**config.mk**
```make
export PLATFORM = ihp-sg13g2
export DESIGN_NAME = axi_ip_tx
export DESIGN_NICKNAME = d
export VERILOG_FILES = /design/src/rtl/axi_ip_tx.sv
export SDC_FILE = /design/constraint.sdc
export NUM_CORES = 1
export LEC_CHECK = 0
export BUFFER_PORTS_ARGS = -buffer_cell sg13g2_buf_2
export CAP_MARGIN = 20
export CORE_ASPECT_RATIO = 2
export CORE_UTILIZATION = 50
export DETAILED_ROUTE_END_ITERATION = 10
export PLACE_DENSITY_LB_ADDON = 0.08
export SYNTH_ARGS = -nofsm -noshare
export SYNTH_HDL_FRONTEND = slang
export SYNTH_SLANG_ARGS = --single-unit
```
**constraint.sdc**
```tcl
create_clock -name clk -period 1.25 [get_ports clk]
set_input_delay 0.25 -clock clk [delete_from_list [all_inputs] [get_ports clk]]
set_output_delay 0.25 -clock clk [all_outputs]
set_load 0.01 [all_outputs]
```
**src/rtl/axi_ip_tx.sv**
```systemverilog
// axi_ip_tx: puts a 20-byte IPv4 header in front of an AXI-Stream payload and passes the datagram to an Ethernet framer.
// Define AXI_IP_TX_CHECKSUM_EN to compute the header checksum; without it the checksum bytes are 00 00.
module axi_ip_tx #(
  parameter logic [23:0] MAC_MSB = 24'h010203,
  parameter logic [23:0] MAC_LSB = 24'h040506,
  parameter logic [15:0] IP_MSB  = 16'hc0a8,
  parameter logic [15:0] IP_LSB  = 16'h0602,
  parameter logic [7:0]  TTL     = 8'd64
) (
  input  logic        clk,
  input  logic        reset,
  input  logic        ip_req,
  output logic        ip_ack,
  input  logic [7:0]  ip_protocol,
  input  logic [31:0] ip_dst_ip,
  input  logic [47:0] ip_dst_mac,
  input  logic [15:0] ip_length,
  input  logic [7:0]  s_axis_tdata,
  input  logic        s_axis_tlast,
  input  logic        s_axis_tvalid,
  output logic        s_axis_tready,
  output logic        eth_req,
  input  logic        eth_ack,
  output logic [47:0] eth_dst_mac,
  output logic [47:0] eth_src_mac,
  output logic [15:0] eth_ethertype,
  output logic [7:0]  eth_axis_tdata,
  output logic        eth_axis_tlast,
  output logic        eth_axis_tvalid,
  input  logic        eth_axis_tready,
  output logic        len_err
);

`ifdef AXI_IP_TX_CHECKSUM_EN
  typedef enum logic [2:0] {IDLE, CSUM, FOLD, REQ, HDR, PAYLOAD} state_t;
`else
  typedef enum logic [2:0] {IDLE, REQ, HDR, PAYLOAD} state_t;
`endif

  state_t      state_reg, state_next;
  logic [4:0]  idx_reg, idx_next;
  logic [15:0] cnt_reg, cnt_next;
  logic [15:0] id_reg;
  logic [7:0]  proto_reg;
  logic [31:0] dst_ip_reg;
  logic [47:0] dst_mac_reg;
  logic [15:0] len_reg;
  logic [15:0] tot_len_reg;
  logic        len_err_reg, len_err_next;
  logic        capture;
  logic        id_inc;
  logic        frame_active;
  logic [15:0] cs_val;

  logic [159:0] hdr_vec;
  logic [7:0]   hdr [20];

  genvar gi;

  // The whole header as one vector; byte 0 is the most significant.
  assign hdr_vec = {8'h45, 8'h00, tot_len_reg, id_reg, 8'h40, 8'h00, TTL, proto_reg,
                    cs_val, IP_MSB, IP_LSB, dst_ip_reg};

  generate
    for (gi = 0; gi < 20; gi++) begin : g_hdr
      assign hdr[gi] = hdr_vec[159 - 8*gi -: 8];
    end
  endgenerate

`ifdef AXI_IP_TX_CHECKSUM_EN
  logic [19:0] acc_reg;
  logic [15:0] cs_reg;
  logic [16:0] fold1;
  logic [16:0] fold2;
  logic [15:0] csum_word [10];

  // Word 5 is the checksum field itself and counts as zero.
  generate
    for (gi = 0; gi < 10; gi++) begin : g_word
      if (gi == 5) begin : g_zero
        assign csum_word[gi] = 16'h0000;
      end else begin : g_hdr_word
        assign csum_word[gi] = hdr_vec[159 - 16*gi -: 16];
      end
    end
  endgenerate

  assign fold1  = {1'b0, acc_reg[15:0]} + {13'h0, acc_reg[19:16]};
  assign fold2  = {1'b0, fold1[15:0]} + {16'h0, fold1[16]};
  assign cs_val = cs_reg;
`else
  assign cs_val = 16'h0000;
`endif

  assign frame_active  = (state_reg == REQ) || (state_reg == HDR) || (state_reg == PAYLOAD);
  assign eth_dst_mac   = frame_active ? dst_mac_reg : 48'h0;
  assign eth_src_mac   = frame_active ? {MAC_MSB, MAC_LSB} : 48'h0;
  assign eth_ethertype = frame_active ? 16'h0800 : 16'h0000;
  assign len_err       = len_err_reg;

  always_comb begin
    state_next      = state_reg;
    idx_next        = idx_reg;
    cnt_next        = cnt_reg;
    len_err_next    = 1'b0;
    capture         = 1'b0;
    id_inc          = 1'b0;
    ip_ack          = 1'b0;
    s_axis_tready   = 1'b0;
    eth_req         = 1'b0;
    eth_axis_tdata  = 8'h00;
    eth_axis_tlast  = 1'b0;
    eth_axis_tvalid = 1'b0;
    case (state_reg)
      IDLE: begin
        if (ip_req) begin
          ip_ack   = 1'b1;
          capture  = 1'b1;
          idx_next = 5'd0;
          cnt_next = 16'd0;
`ifdef AXI_IP_TX_CHECKSUM_EN
          state_next = CSUM;
`else
          state_next = REQ;
`endif
        end
      end
`ifdef AXI_IP_TX_CHECKSUM_EN
      CSUM: begin
        if (idx_reg == 5'd9) begin
          idx_next   = 5'd0;
          state_next = FOLD;
        end else begin
          idx_next = idx_reg + 5'd1;
        end
      end
      FOLD: state_next = REQ;
`endif
      REQ: begin
        eth_req = 1'b1;
        if (eth_ack) state_next = HDR;
      end
      HDR: begin
        eth_axis_tvalid = 1'b1;
        eth_axis_tdata  = hdr[idx_reg];
        eth_axis_tlast  = (idx_reg == 5'd19) && (len_reg == 16'd0);
        if (eth_axis_tready) begin
          if (idx_reg == 5'd19) begin
            id_inc     = 1'b1;
            idx_next   = 5'd0;
            state_next = (len_reg == 16'd0) ? IDLE : PAYLOAD;
          end else begin
            idx_next = idx_reg + 5'd1;
          end
        end
      end
      PAYLOAD: begin
        eth_axis_tvalid = s_axis_tvalid;
        eth_axis_tdata  = s_axis_tdata;
        eth_axis_tlast  = s_axis_tlast;
        s_axis_tready   = eth_axis_tready;
        if (s_axis_tvalid && eth_axis_tready) begin
          cnt_next = cnt_reg + 16'd1;
          if (s_axis_tlast) begin
            // Length mismatch is only reported; the frame still ends on the source's tlast.
            len_err_next = (cnt_reg + 16'd1) != len_reg;
            state_next   = IDLE;
          end
        end
      end
      default: state_next = IDLE;
    endcase
    if (reset) ip_ack = 1'b0;
  end

  always_ff @(posedge clk) begin
    if (reset) begin
      state_reg   <= IDLE;
      idx_reg     <= 5'd0;
      cnt_reg     <= 16'd0;
      id_reg      <= 16'h0000;
      proto_reg   <= 8'h00;
      dst_ip_reg  <= 32'h0;
      dst_mac_reg <= 48'h0;
      len_reg     <= 16'h0;
      tot_len_reg <= 16'h0;
      len_err_reg <= 1'b0;
`ifdef AXI_IP_TX_CHECKSUM_EN
      acc_reg     <= 20'h0;
      cs_reg      <= 16'h0;
`endif
    end else begin
      state_reg   <= state_next;
      idx_reg     <= idx_next;
      cnt_reg     <= cnt_next;
      len_err_reg <= len_err_next;
      if (capture) begin
        proto_reg   <= ip_protocol;
        dst_ip_reg  <= ip_dst_ip;
        dst_mac_reg <= ip_dst_mac;
        len_reg     <= ip_length;
        tot_len_reg <= ip_length + 16'd20;
      end
      if (id_inc) id_reg <= id_reg + 16'd1;
`ifdef AXI_IP_TX_CHECKSUM_EN
      if (capture) acc_reg <= 20'h0;
      else if (state_reg == CSUM) acc_reg <= acc_reg + {4'h0, csum_word[idx_reg[3:0]]};
      if (state_reg == FOLD) cs_reg <= ~fold2[15:0];
`endif
    end
  end

endmodule

```
== Word level (Yosys, flattened, before mapping) ==
Index checks and enable logic that the tools add are counted.
Operators by class
  multipliers: 0
  add/subtract/negate cells: 4
  divide/modulo/power cells: 0
  bitwise logic cells: 4
  reduce and logical (&&, ||, !) cells: 12
  $lt $le $gt $ge: 1
  muxes and demuxes: 32
  shift-type cells: 0
  eq/ne operators: 11
Operators with widths (number)
  two-way mux 48 bit: 1
  two-way mux 41 bit: 1
  binary-select mux 8 bit (select 5 bit): 1
  adder 16 x 1 -> 16 bit, second input constant: 2
  two-way mux 16 bit: 2
  one-hot mux 16 bit (2 select lines): 1
  two-way mux 3 bit: 6
  adder 16 x 5 -> 16 bit, second input constant: 1
  zero test 16 bit: 1
  two-way mux 8 bit: 2
  != test 16 bit: 1
  one-hot mux 8 bit (2 select lines): 1
  two-way mux 5 bit: 3
  two-way mux 12 bit: 1
  one-hot mux 3 bit (4 select lines): 1
  one-hot mux 5 bit (2 select lines): 1
  two-way mux 1 bit: 8
  != test 2 bit, second input constant: 4
  == test 3 x 2 -> 1 bit, second input constant: 2
  greater-or-equal comparator 6 bit, second input constant: 1
  NOT 5 -> 6 bit: 1
  AND reduction 3 bit: 2
  AND reduction 6 bit: 1
  adder 5 x 1 -> 5 bit, second input constant: 1
  11 further kinds: 18
Word-level totals
  output and inout bits: 126
  bits in latches: 0
  bits in writable memories: 0
  word-level logic and storage cells: 74
  memories kept: 0
  ROM bits: 0
  bits of input ports: 119
  bits in registers: 161

== Longest topological paths before layout ==
Gate-level depths: netlist of run 1.
  word-level depth: 5
  mapped depth: 10

== Least setup slack after synthesis of run 1 ==
Ideal clock, no wire load.
  kind: flip-flop to output port
  start: register idx_reg[0]
  end: output port eth_axis_tdata[1]
  cell stages (with the launch flop): 7
  setup slack: -0.122 ns
  required time: 1.000 ns
  data arrival time: 1.122 ns
  path through: dfrbpq_1 > buf_2 > buf_2 > buf_2 > mux4_1 > a221oi_1 > nor3_1
On the way
  cells in the longest elaborated chain, start to end: 5
Ends and longest elaborated chain
  start: declaration: line 41  | logic [4:0] idx_reg, idx_next;
  start signal: assignment: line 194  | idx_reg <= idx_next;
  NOT 5 -> 6 bit (not written as such): line 145  | eth_axis_tdata = hdr[idx_reg];
  binary-select mux 8 bit (select 5 bit): line 145
  two-way mux 8 bit (not written as such) (2 in series): line 145
  one-hot mux 8 bit (2 select lines): line 114  | case (state_reg)
  end: declaration: line 27  | output logic [7:0] eth_axis_tdata,
No other way between the ends. The select of a mux whose other input is x is not followed.

== Final worst setup path of run 1 ==
Ends and elaborated chain as after synthesis.

==> results.md, run 1 <==
* Cells after Synth at 1137
* Htree depth at 5
* CTS tree: done
* Mux contribution to synthesized area at around 3.3%
* Max Clock Freq at between 0.5 and 0.6 GHz
* Core area at 0.0332 mm²
* Simple logic cell fraction of the synthesized area at 25.3%
* Total GRT Usage at between 10% and 20%
* Detailed-route wire length per cell at 26.4 µm
* Top cell type by total area after synthesis: dfrbpq_1
* Synth top cells by count: 242 x nand2_1, 158 x dfrbpq_1, 142 x a21oi_1
* CTS clock-pin slew for the worst setup and hold paths at 0.03 ns
* CP required at 1.00 ns
* Synthesized area per cell at between 10 and 15 µm²
* Sequential power share at between 40% and 50%
* Tap cells at 0
* Reg area at 0.00777 mm²
* Failing checks: fanout limit, setup timing
* Largest register FFs at 48
* First-pass GRT wire length at 65800 µm
* Switching Fraction at between 10% and 20%
* Endpoint type of the worst setup path: output port
* Critical-path cell list: buf_1 > buf_8 > mux2_1 > a221oi_1 > a21oi_1 > a221oi_1 > nor3_1 > buf_2
* Ports at 245
* Most used DFF post-synth: dfrbpq_1
* Pin count of the biggest net entering global routing at 17
* Multi-input gate area at 0.00803 mm²
* Setup CP Type: reg -> out
* Leak Pwr at 711 nW
* Final Max Slew Viols at 0
* Arr. time, crit path at around 1.6 ns
* Clock buffer depth at 3
* Clk Latency, worst-skew pair at about 0.37 ns
* Vias in the first global route at about 9400
* Pre-antenna DRT Iters at 4
* Nets at roughly 1800
* # rows at 68
* Pwr Density at between 500 and 600 mW/mm²
* Starting Density at 50.6%
* 1st-iter DRT viols at 668
* Yosys reg bits at 158
* Area added between synthesis and finish at 50.3%
* Main combinational cell family by area after synthesis: simple AND/OR/NAND/NOR gates
* Top-count cell post-synth: nand2_1
* Crit path top cell by count: a221oi_1
* Buf/Inv on CP at 3
* Synth top area cells: dfrbpq_1 46%, nand2_1 10%, a21oi_1 7.7%
* Fin Setup TNS at -18.48 ns
* Comb pwr share at ~15%
* Worst VDD drop at 0.0131 V
* RSZ-0062 raised after global routing: yes
* Critical path's largest stage delay at 0.25 ns
* Worst slew pin tran at 0.256 ns
* Filler cell count at between 1000 and 1500
* Post-Syn Area at 0.0168 mm²
* # clock sinks at 158
* Post-DRT Antenna Nets at 0
* CP max FO at 4
* Syn. warnings at 1
* Clock buffer count from CTS at 49
* CP max-delay cell: a221oi_1
* Period utilization at 145%
* Via count at 9619
* Crit path time final at 1.81 ns
* Worst hold path type: in -> reg
* Psw at ~2.8 mW
* Overflow after GRT at 0
* Complex-gate fraction of the synthesized area at 12.4%
* Post-synth cell types at 38
* Status: complete, but fails checks
* Residual DRC at 0
* Final setup fails at 90
* Share of cells above drive strength 1 at 31.3%
* GPL Wtd Cong at around 0.6
* DRT Wirelength at 45600 µm
* Die ar. at ~0.048 mm²
* Clock power frac at 36.7%
* Area fraction of the dominant cell type after synthesis at between 40 and 50%
* Max_slew headroom at 89.8%
* Vias/cell at approximately 5.6
* Crit start category: register
* Util after Layout at ~76%
* Worst setup margin at -0.557 ns
* Hold_ws at about 0.046 ns
* Max-fanout violation count at 1
* Die Span Y at 294 µm
* # hold bufs at CTS at 0
* Top delay family on crit path: compound AO/OA/AOI/OAI gates
* Inserted Diodes at 0
* Xor/xnor share of the synthesized area at 3.54%
* Die width at roughly 160 µm
* Sequential cell area fraction in the yosys report at 46.1%
* Final hold vios at 0
* Cell-internal power at 12.2 mW
* Final HPWL DP at ~35000 µm
* Number of port buffers at 190
* Antenna violations before repair at 0
* CTS root buffer: buf_8
* Maximum capacitance violations at 0
* Clk_skew at 0.00624 ns
==> through the flow <==
step	worst slack [ns]	cells	area (µm²)	power [mW]
final	-0.557	1726	25200	15.0
after global routing	-0.646	1726	25200	15.5
after CTS	-0.597	1712	24000	14.7
after detailed placement	-0.369	1636	21300	8.88
after global placement	-0.309	1636	21300	8.86
after floorplan	-0.00493	1347	18300	8.12
==> tightest hold or removal path: cells and delay by family <==
family	cells	cell delay, ns
compound gates	1	0.04
buf+inv	1	0.06
simple gates	1	0.03
==> final cells by class <==
cell class / instances / area share, %
inverters: 25 / 0.697
clock buffers: 49 / 5.96
tie cells: 212 / 6.10
clock inverters: 2 / 0.0431
flip-flops and latches: 158 / 30.8
multi-input cells: 789 / 31.8
repair buffers: 491 / 24.6
==> cell families after synthesis <==
kind of cell | count (synthesis)
AOI/OAI and AO/OA | 217
xor gates and xnor gates | 41
other | 2
DFF | 158
and+or+nand+nor | 509
buffers and inverters | 188
muxes | 22
==> timing repair <==
item                                    in CTS  in global routing
pin swaps                                   54                 44
gates cloned                                 0                  0
gates resized for setup                    133                173
setup buffers                               33                 22
endpoints found under the setup margin     191                207
==> power by group through the flow <==
stage / sequential [mW] / clock (mW) / combinational, mW
after floorplan: 7.31 / 0 / 0.814
final: 7.32 / 5.53 / 2.20
after global placement: 7.36 / 0 / 1.50
after CTS: 7.32 / 5.55 / 1.83
after global routing: 7.34 / 5.79 / 2.36
after detailed placement: 7.36 / 0 / 1.51
==> cell usage in the layout (no fill, tap or decap), types with 9 or more instances in the layout <==
cell,n
a21oi_1,117
a21oi_2,26
a221oi_1,13
a22oi_1,12
and2_1,11
buf_1,152
buf_16,43
buf_2,224
buf_4,24
buf_8,97
dfrbpq_1,144
dfrbpq_2,14
inv_1,23
mux2_1,13
nand2_1,202
nand2_2,40
nand2b_1,9
nand3_1,21
nand4_1,28
nor2_1,62
nor2_2,13
nor2b_1,20
nor2b_2,40
nor3_1,16
o21ai_1,46
tiehi,158
tielo,54
xnor2_1,19
xor2_1,22
==> worst paths after layout <==
path	from	end	slack, ns	depth (start not counted)
setup / recovery	idx_reg[0]	eth_axis_tdata[1]	-0.56	8
hold / removal	ip_dst_mac[26]	dst_mac_reg[26]	0.05	3
setup reg to reg	cnt_reg[3]	len_err	-0.32	10
hold reg to reg	dst_mac_reg[14]	dst_mac_reg[14]	0.29	2
==> routing by layer <==
metal   up-vias  GRT usage, %  wire [µm]
Metal1     4867             -          -
Metal2     4338          33.5      25100
Metal3      411          15.9      16800
Metal5        -             0         19
Metal4        3          1.35       3730
Power figures use the tool's default switching activity.
==> inputs of run 2 (changes only) <==
CORE_MARGIN = 25   (was not set)
==> results.md, run 2 (synthesis gave the netlist of run 1 again) <==
* Pwr Density at roughly 620 mW/mm²
* Crit path time final at 1.74 ns
* CTS root buffer: buf_8
* Buf/Inv on CP at 3
* Post-DP Area at 0.0211 mm²
* Vias in the first global route at 9152
* Clk_skew at a little under 0.009 ns
* Core area at 0.0332 mm²
* DRT Wirelength at around 46000 µm
* Status: complete, but fails checks
* Clock buffer count from CTS at 49
* GPL Wtd Cong at approximately 0.59
* R2R setup slack at -0.15 ns
* Via count at slightly above 9000
* Final Cell Area at 0.0239 mm²
* Period utilization at 139%
* # rows at about 70
* Endpoint type of the worst setup path: output port
* Worst hold path type: in -> reg
* Residual DRC at 0
* CP required at 1.00 ns
* Die ar. at 0.0555 mm²
* Htree depth at 5
* Total GRT Usage at approximately 11%
* Worst r2r path cells at 10
* Detailed-route wire length per cell at 27.2 µm
* CP max-delay cell: dfrbpq_2
* Util after Layout at 72.1%
* Pin count of the biggest net entering global routing at 17
* RSZ-0062 raised after global routing: yes
* CTS tree: done
* Clock buffer depth at 3
* Max-fanout violation count at 1
* Largest register FFs at 48
* Crit start category: register
* Pre-antenna DRT Iters at 5
* Worst slew pin tran at 0.228 ns
* First-pass GRT wire length at 67000 µm
* CTS clock-pin slew for the worst setup and hold paths at 0.03 ns
* Worst VDD drop at 0.0112 V
* Die width at between 150 and 200 µm
* # hold bufs at CTS at 0
* Commonest cells after routing, fill and taps aside: 230 x nand2_1, 225 x buf_2, 158 x tiehi
* Failing checks: fanout limit, setup timing
* Critical path's largest stage delay at 0.21 ns
* Max Clock Freq at 0.575 GHz
* Layout Cells excl Fill at 1692
* CP max FO at 8
* Fin Setup TNS at -13.26 ns
* Critical-path cell list: buf_8 > buf_1 > mux2_1 > a22oi_1 > o21ai_1 > a221oi_1 > nor3_1 > buf_2
* Worst setup margin at -0.489 ns
* Overflow after GRT at 0
* Wl on Metal2 at 25300 µm
* Hold_ws at around 0.044 ns
* Final hold vios at 0
* Final setup fails at 95
* Metal3 WL post-DR at 17900 µm
* Final Max Slew Viols at 0
* Reg2reg end: len_err
* Starting Density at between 50% and 60%
* Worst hold start: ip_dst_ip[21]
* Hold Path Sink: dst_ip_reg[21]
* # clock sinks at 158
* Number of port buffers at 190
* Post-DRT Antenna Nets at 0
* Vias/cell at 5.50
* Antenna violations before repair at 0
* Maximum capacitance violations at 0
* Die Span Y at around 300 µm
* Leak Pwr at 745 nW
* Tap cells at 0
* Max_slew headroom at 90.9%
* Detail Route Metal4 WL at between 2000 and 3000 µm
* Most common cell after layout, fill and taps aside: nand2_1
* Placed cell count at 1625
* Arr. time, crit path at between 1 and 1.5 ns
* Inserted Diodes at 0
* Share of cells above drive strength 1 at 26.6%
* Nets at between 1500 and 2000
* Setup CP Type: reg -> out
* Area added between synthesis and finish at 42.5%
* Final HPWL DP at about 37000 µm
* Reg2reg start: cnt_reg[3]
* Top delay family on crit path: compound AO/OA/AOI/OAI gates
* Clk Latency, worst-skew pair at approximately 0.37 ns
* Worst Hold Depth at 3
* Ports at between 200 and 250
* 1st-iter DRT viols at about 650
[run 2: what timing repair did]
| action | CTS | global route |
|---|---|---|
| gates resized for setup | 72 | 109 |
| pin swaps | 27 | 38 |
| endpoints found under the setup margin | 142 | 158 |
| setup buffers | 4 | 33 |
[run 2: power breakdown]
part,total (mW),switching (mW),internal [mW]
registers,7.32,0.123,7.20
logic,1.94,0.917,1.03
clock network,5.50,1.71,3.80
[run 2: how the worst max path moves through the flow]
| stage | start | to | slack [ns] | depth (start not counted) |
|---|---|---|---|---|
| 2_1_floorplan | state_reg[0] | id_reg[13] | -0.005 | 8 |
| 3_3_place_gp | cnt_reg[2] | len_err | -0.22 | 11 |
| 3_5_place_dp | cnt_reg[2] | len_err | -0.26 | 11 |
| 4_1_cts | idx_reg[0] | eth_axis_tdata[3] | -0.49 | 7 |
| 5_1_grt | idx_reg[2] | eth_axis_tdata[2] | -0.60 | 8 |
| 6_report | idx_reg[0] | eth_axis_tdata[7] | -0.49 | 8 |
[run 2: layer usage]
metal   track usage, %  vias up  part of all wire (%)
Metal4            1.18        2                   6.0
Metal3            15.2      311                    39
Metal2            29.3     4216                    55
Metal1               -     4781                     -
Metal5               0        -                 0.011
[run 2: through the flow]
stage                     setup WS (ns)  total power [mW]
after floorplan                -0.00493              8.12
after global placement           -0.221              8.86
after detailed placement         -0.262              8.89
after CTS                        -0.485              14.5
after global routing             -0.601              15.3
final                            -0.489              14.8
[run 2: area by class of cell]
cell class | count | area (µm²)
inverters | 25 | 161
multi-input cells | 789 | 7730
fillers | 1604 | 9260
flip-flops and latches | 158 | 7770
repair buffers | 457 | 5220
tie cells | 212 | 1540
clock inverters | 2 | 10.9
clock buffers | 49 | 1500
[run 2: tightest hold or removal path: stages]
cell	delay [ns]
buf_2	0.06
nand2_1	0.03
a21oi_1	0.04
==> inputs of run 3 (changes only) <==
BUFFER_PORTS_ARGS = -buffer_cell sg13g2_buf_1   (was -buffer_cell sg13g2_buf_2)
CORE_ASPECT_RATIO = 0.7   (was 2)
==> results.md, run 3 (synthesis gave the netlist of run 1 again) <==
* Max_slew headroom at 89.9%
* # clock sinks at 158
* Metal3 WL post-DR at 20100 µm
* Failing checks: fanout limit, setup timing
* Inserted Diodes at 0
* DRT Wirelength at 45000 µm
* Max-fanout violation count at 1
* # rows at 40
* Via count at 9162
* Filler cell count at 1445
* Worst VDD drop at 0.00818 V
* Starting Density at 50.9%
* Pwr Density at 602 mW/mm²
* Commonest cells after routing, fill and taps aside: 255 x buf_1, 164 x nand2_1, 158 x tiehi
* Final Max Slew Viols at 0
* CTS tree: done
* Residual DRC at 0
* Leak Pwr at 706 nW
* Die width at between 200 and 300 µm
* Status: complete, but fails checks
* Worst r2r path cells at 9
* Final hold vios at 0
* CP max FO at 8
* Crit path time final at 1.76 ns
* Nets at 1815
* Endpoint type of the worst setup path: output port
* Clk_skew at 0.0119 ns
* Ports at 245
* Wl on Metal2 at 23500 µm
* Largest register FFs at 48
* Maximum capacitance violations at 0
* Crit start category: register
* CP required at 1.00 ns
* Total GRT Usage at 10.1%
* First-pass GRT wire length at 64500 µm
* Post-DRT Antenna Nets at 0
* Vias in the first global route at 9345
* Pin count of the biggest net entering global routing at 17
* Final setup fails at 119
* Vias/cell at around 5.4
* Period utilization at 141%
* Htree depth at 5
* Setup CP Type: reg -> out
* Worst hold path type: in -> reg
* RSZ-0062 raised after global routing: yes
* Worst slew pin tran at 0.254 ns
* Core area at roughly 0.033 mm²
* Post-DP Area at 0.0204 mm²
* Worst setup margin at -0.511 ns
* R2R setup slack at -0.27 ns
* Final HPWL DP at 33000 µm
* Detailed-route wire length per cell at 26.5 µm
* Most common cell after layout, fill and taps aside: buf_1
* 1st-iter DRT viols at about 480
* Number of port buffers at 190
* Tap cells at 0
* Share of cells above drive strength 1 at 27.7%
* Antenna violations before repair at 0
* Max Clock Freq at 0.568 GHz
* Die Span Y at 203 µm
* Clock buffer count from CTS at 49
* Worst slack at placement at -0.245 ns
* Arr. time, crit path at 1.51 ns
* Area added between synthesis and finish at 49.8%
* CTS root buffer: buf_8
* Detail Route Metal4 WL at between 1000 and 1500 µm
* Total power draw at 15.2 mW
* Clock buffer depth at 3
* Overflow after GRT at 0
* Die ar. at about 0.055 mm²
* Worst Hold Depth at 3
* Pre-antenna DRT Iters at 5
* Hold_ws at 0.0359 ns
* Final Cell Area at 0.0252 mm²
* Clk Latency, worst-skew pair at 0.38 ns
* CTS clock-pin slew for the worst setup and hold paths at ~0.020 ns
* GPL Wtd Cong at 0.587
==> run 3: changes by cell type in the layout (fill, tap and decap cells not counted), sizes merged <==
| cell | delta |
|---|---|
| buf | +2 |
| dlygate4sd3 | +2 |
==> run 3: critical path, stage by stage, from the launching register on <==
cell and delay, ns:
dfrbpq_2 0.23, buf_8 0.11, mux2_1 0.16, a221oi_1 0.23, a21oi_1 0.08, a221oi_1 0.16
nor3_1 0.06, buf_2 0.09
==> run 3: stage by stage <==
step,instances,TNS [ns],util [%]
after floorplan,1347,-0.00493,-
after global placement,1592,-2.73,61.8
after detailed placement,1594,-5.92,61.9
after CTS,1671,-17.30,70.8
after global routing,1696,-26.11,76.2
final,1696,-16.81,76.2
==> run 3: repair_timing <==
action | 4_1_cts | 5_1_grt
setup endpoints to repair | 99 | 181
pin swaps | 33 | 96
hold buffers | 0 | 2
gates resized for setup | 187 | 265
endpoints found under the hold margin | 0 | 2
setup buffers | 28 | 31
==> run 3: layout make-up <==
cell class                 instances  area (µm²)  area share (%)
tie                              212        1540            6.12
timing repair buffer             461        5870            23.3
inverter                          25         169           0.671
sequential                       158        7770            30.9
clock buffer                      49        1500            5.98
clock inverter                     2        10.9          0.0433
multi-input combinational        789        8300            33.0
==> run 3: routing by layer <==
| layer | GRT usage [%] | up-vias | share of wire, % |
|---|---|---|---|
| Metal4 | 0.181 | 2 | 3.0 |
| Metal1 | - | 4791 | - |
| Metal5 | 0 | - | 0.027 |
| Metal2 | 23.5 | 4143 | 52 |
| Metal3 | 17.2 | 226 | 45 |
==> run 3: final timing paths <==
check / start / end
worst max-delay path: idx_reg[0] / eth_axis_tdata[1]
worst min-delay path: ip_dst_mac[30] / dst_mac_reg[30]
worst max register to register: idx_reg[0] / id_reg[6]
worst min register to register: dst_mac_reg[17] / dst_mac_reg[17]
==> run 3: report_power, final <==
group	total [mW]	internal [mW]	switching [mW]
registers	7.30	7.20	0.108
logic	2.25	1.23	1.02
clock network	5.59	3.80	1.79
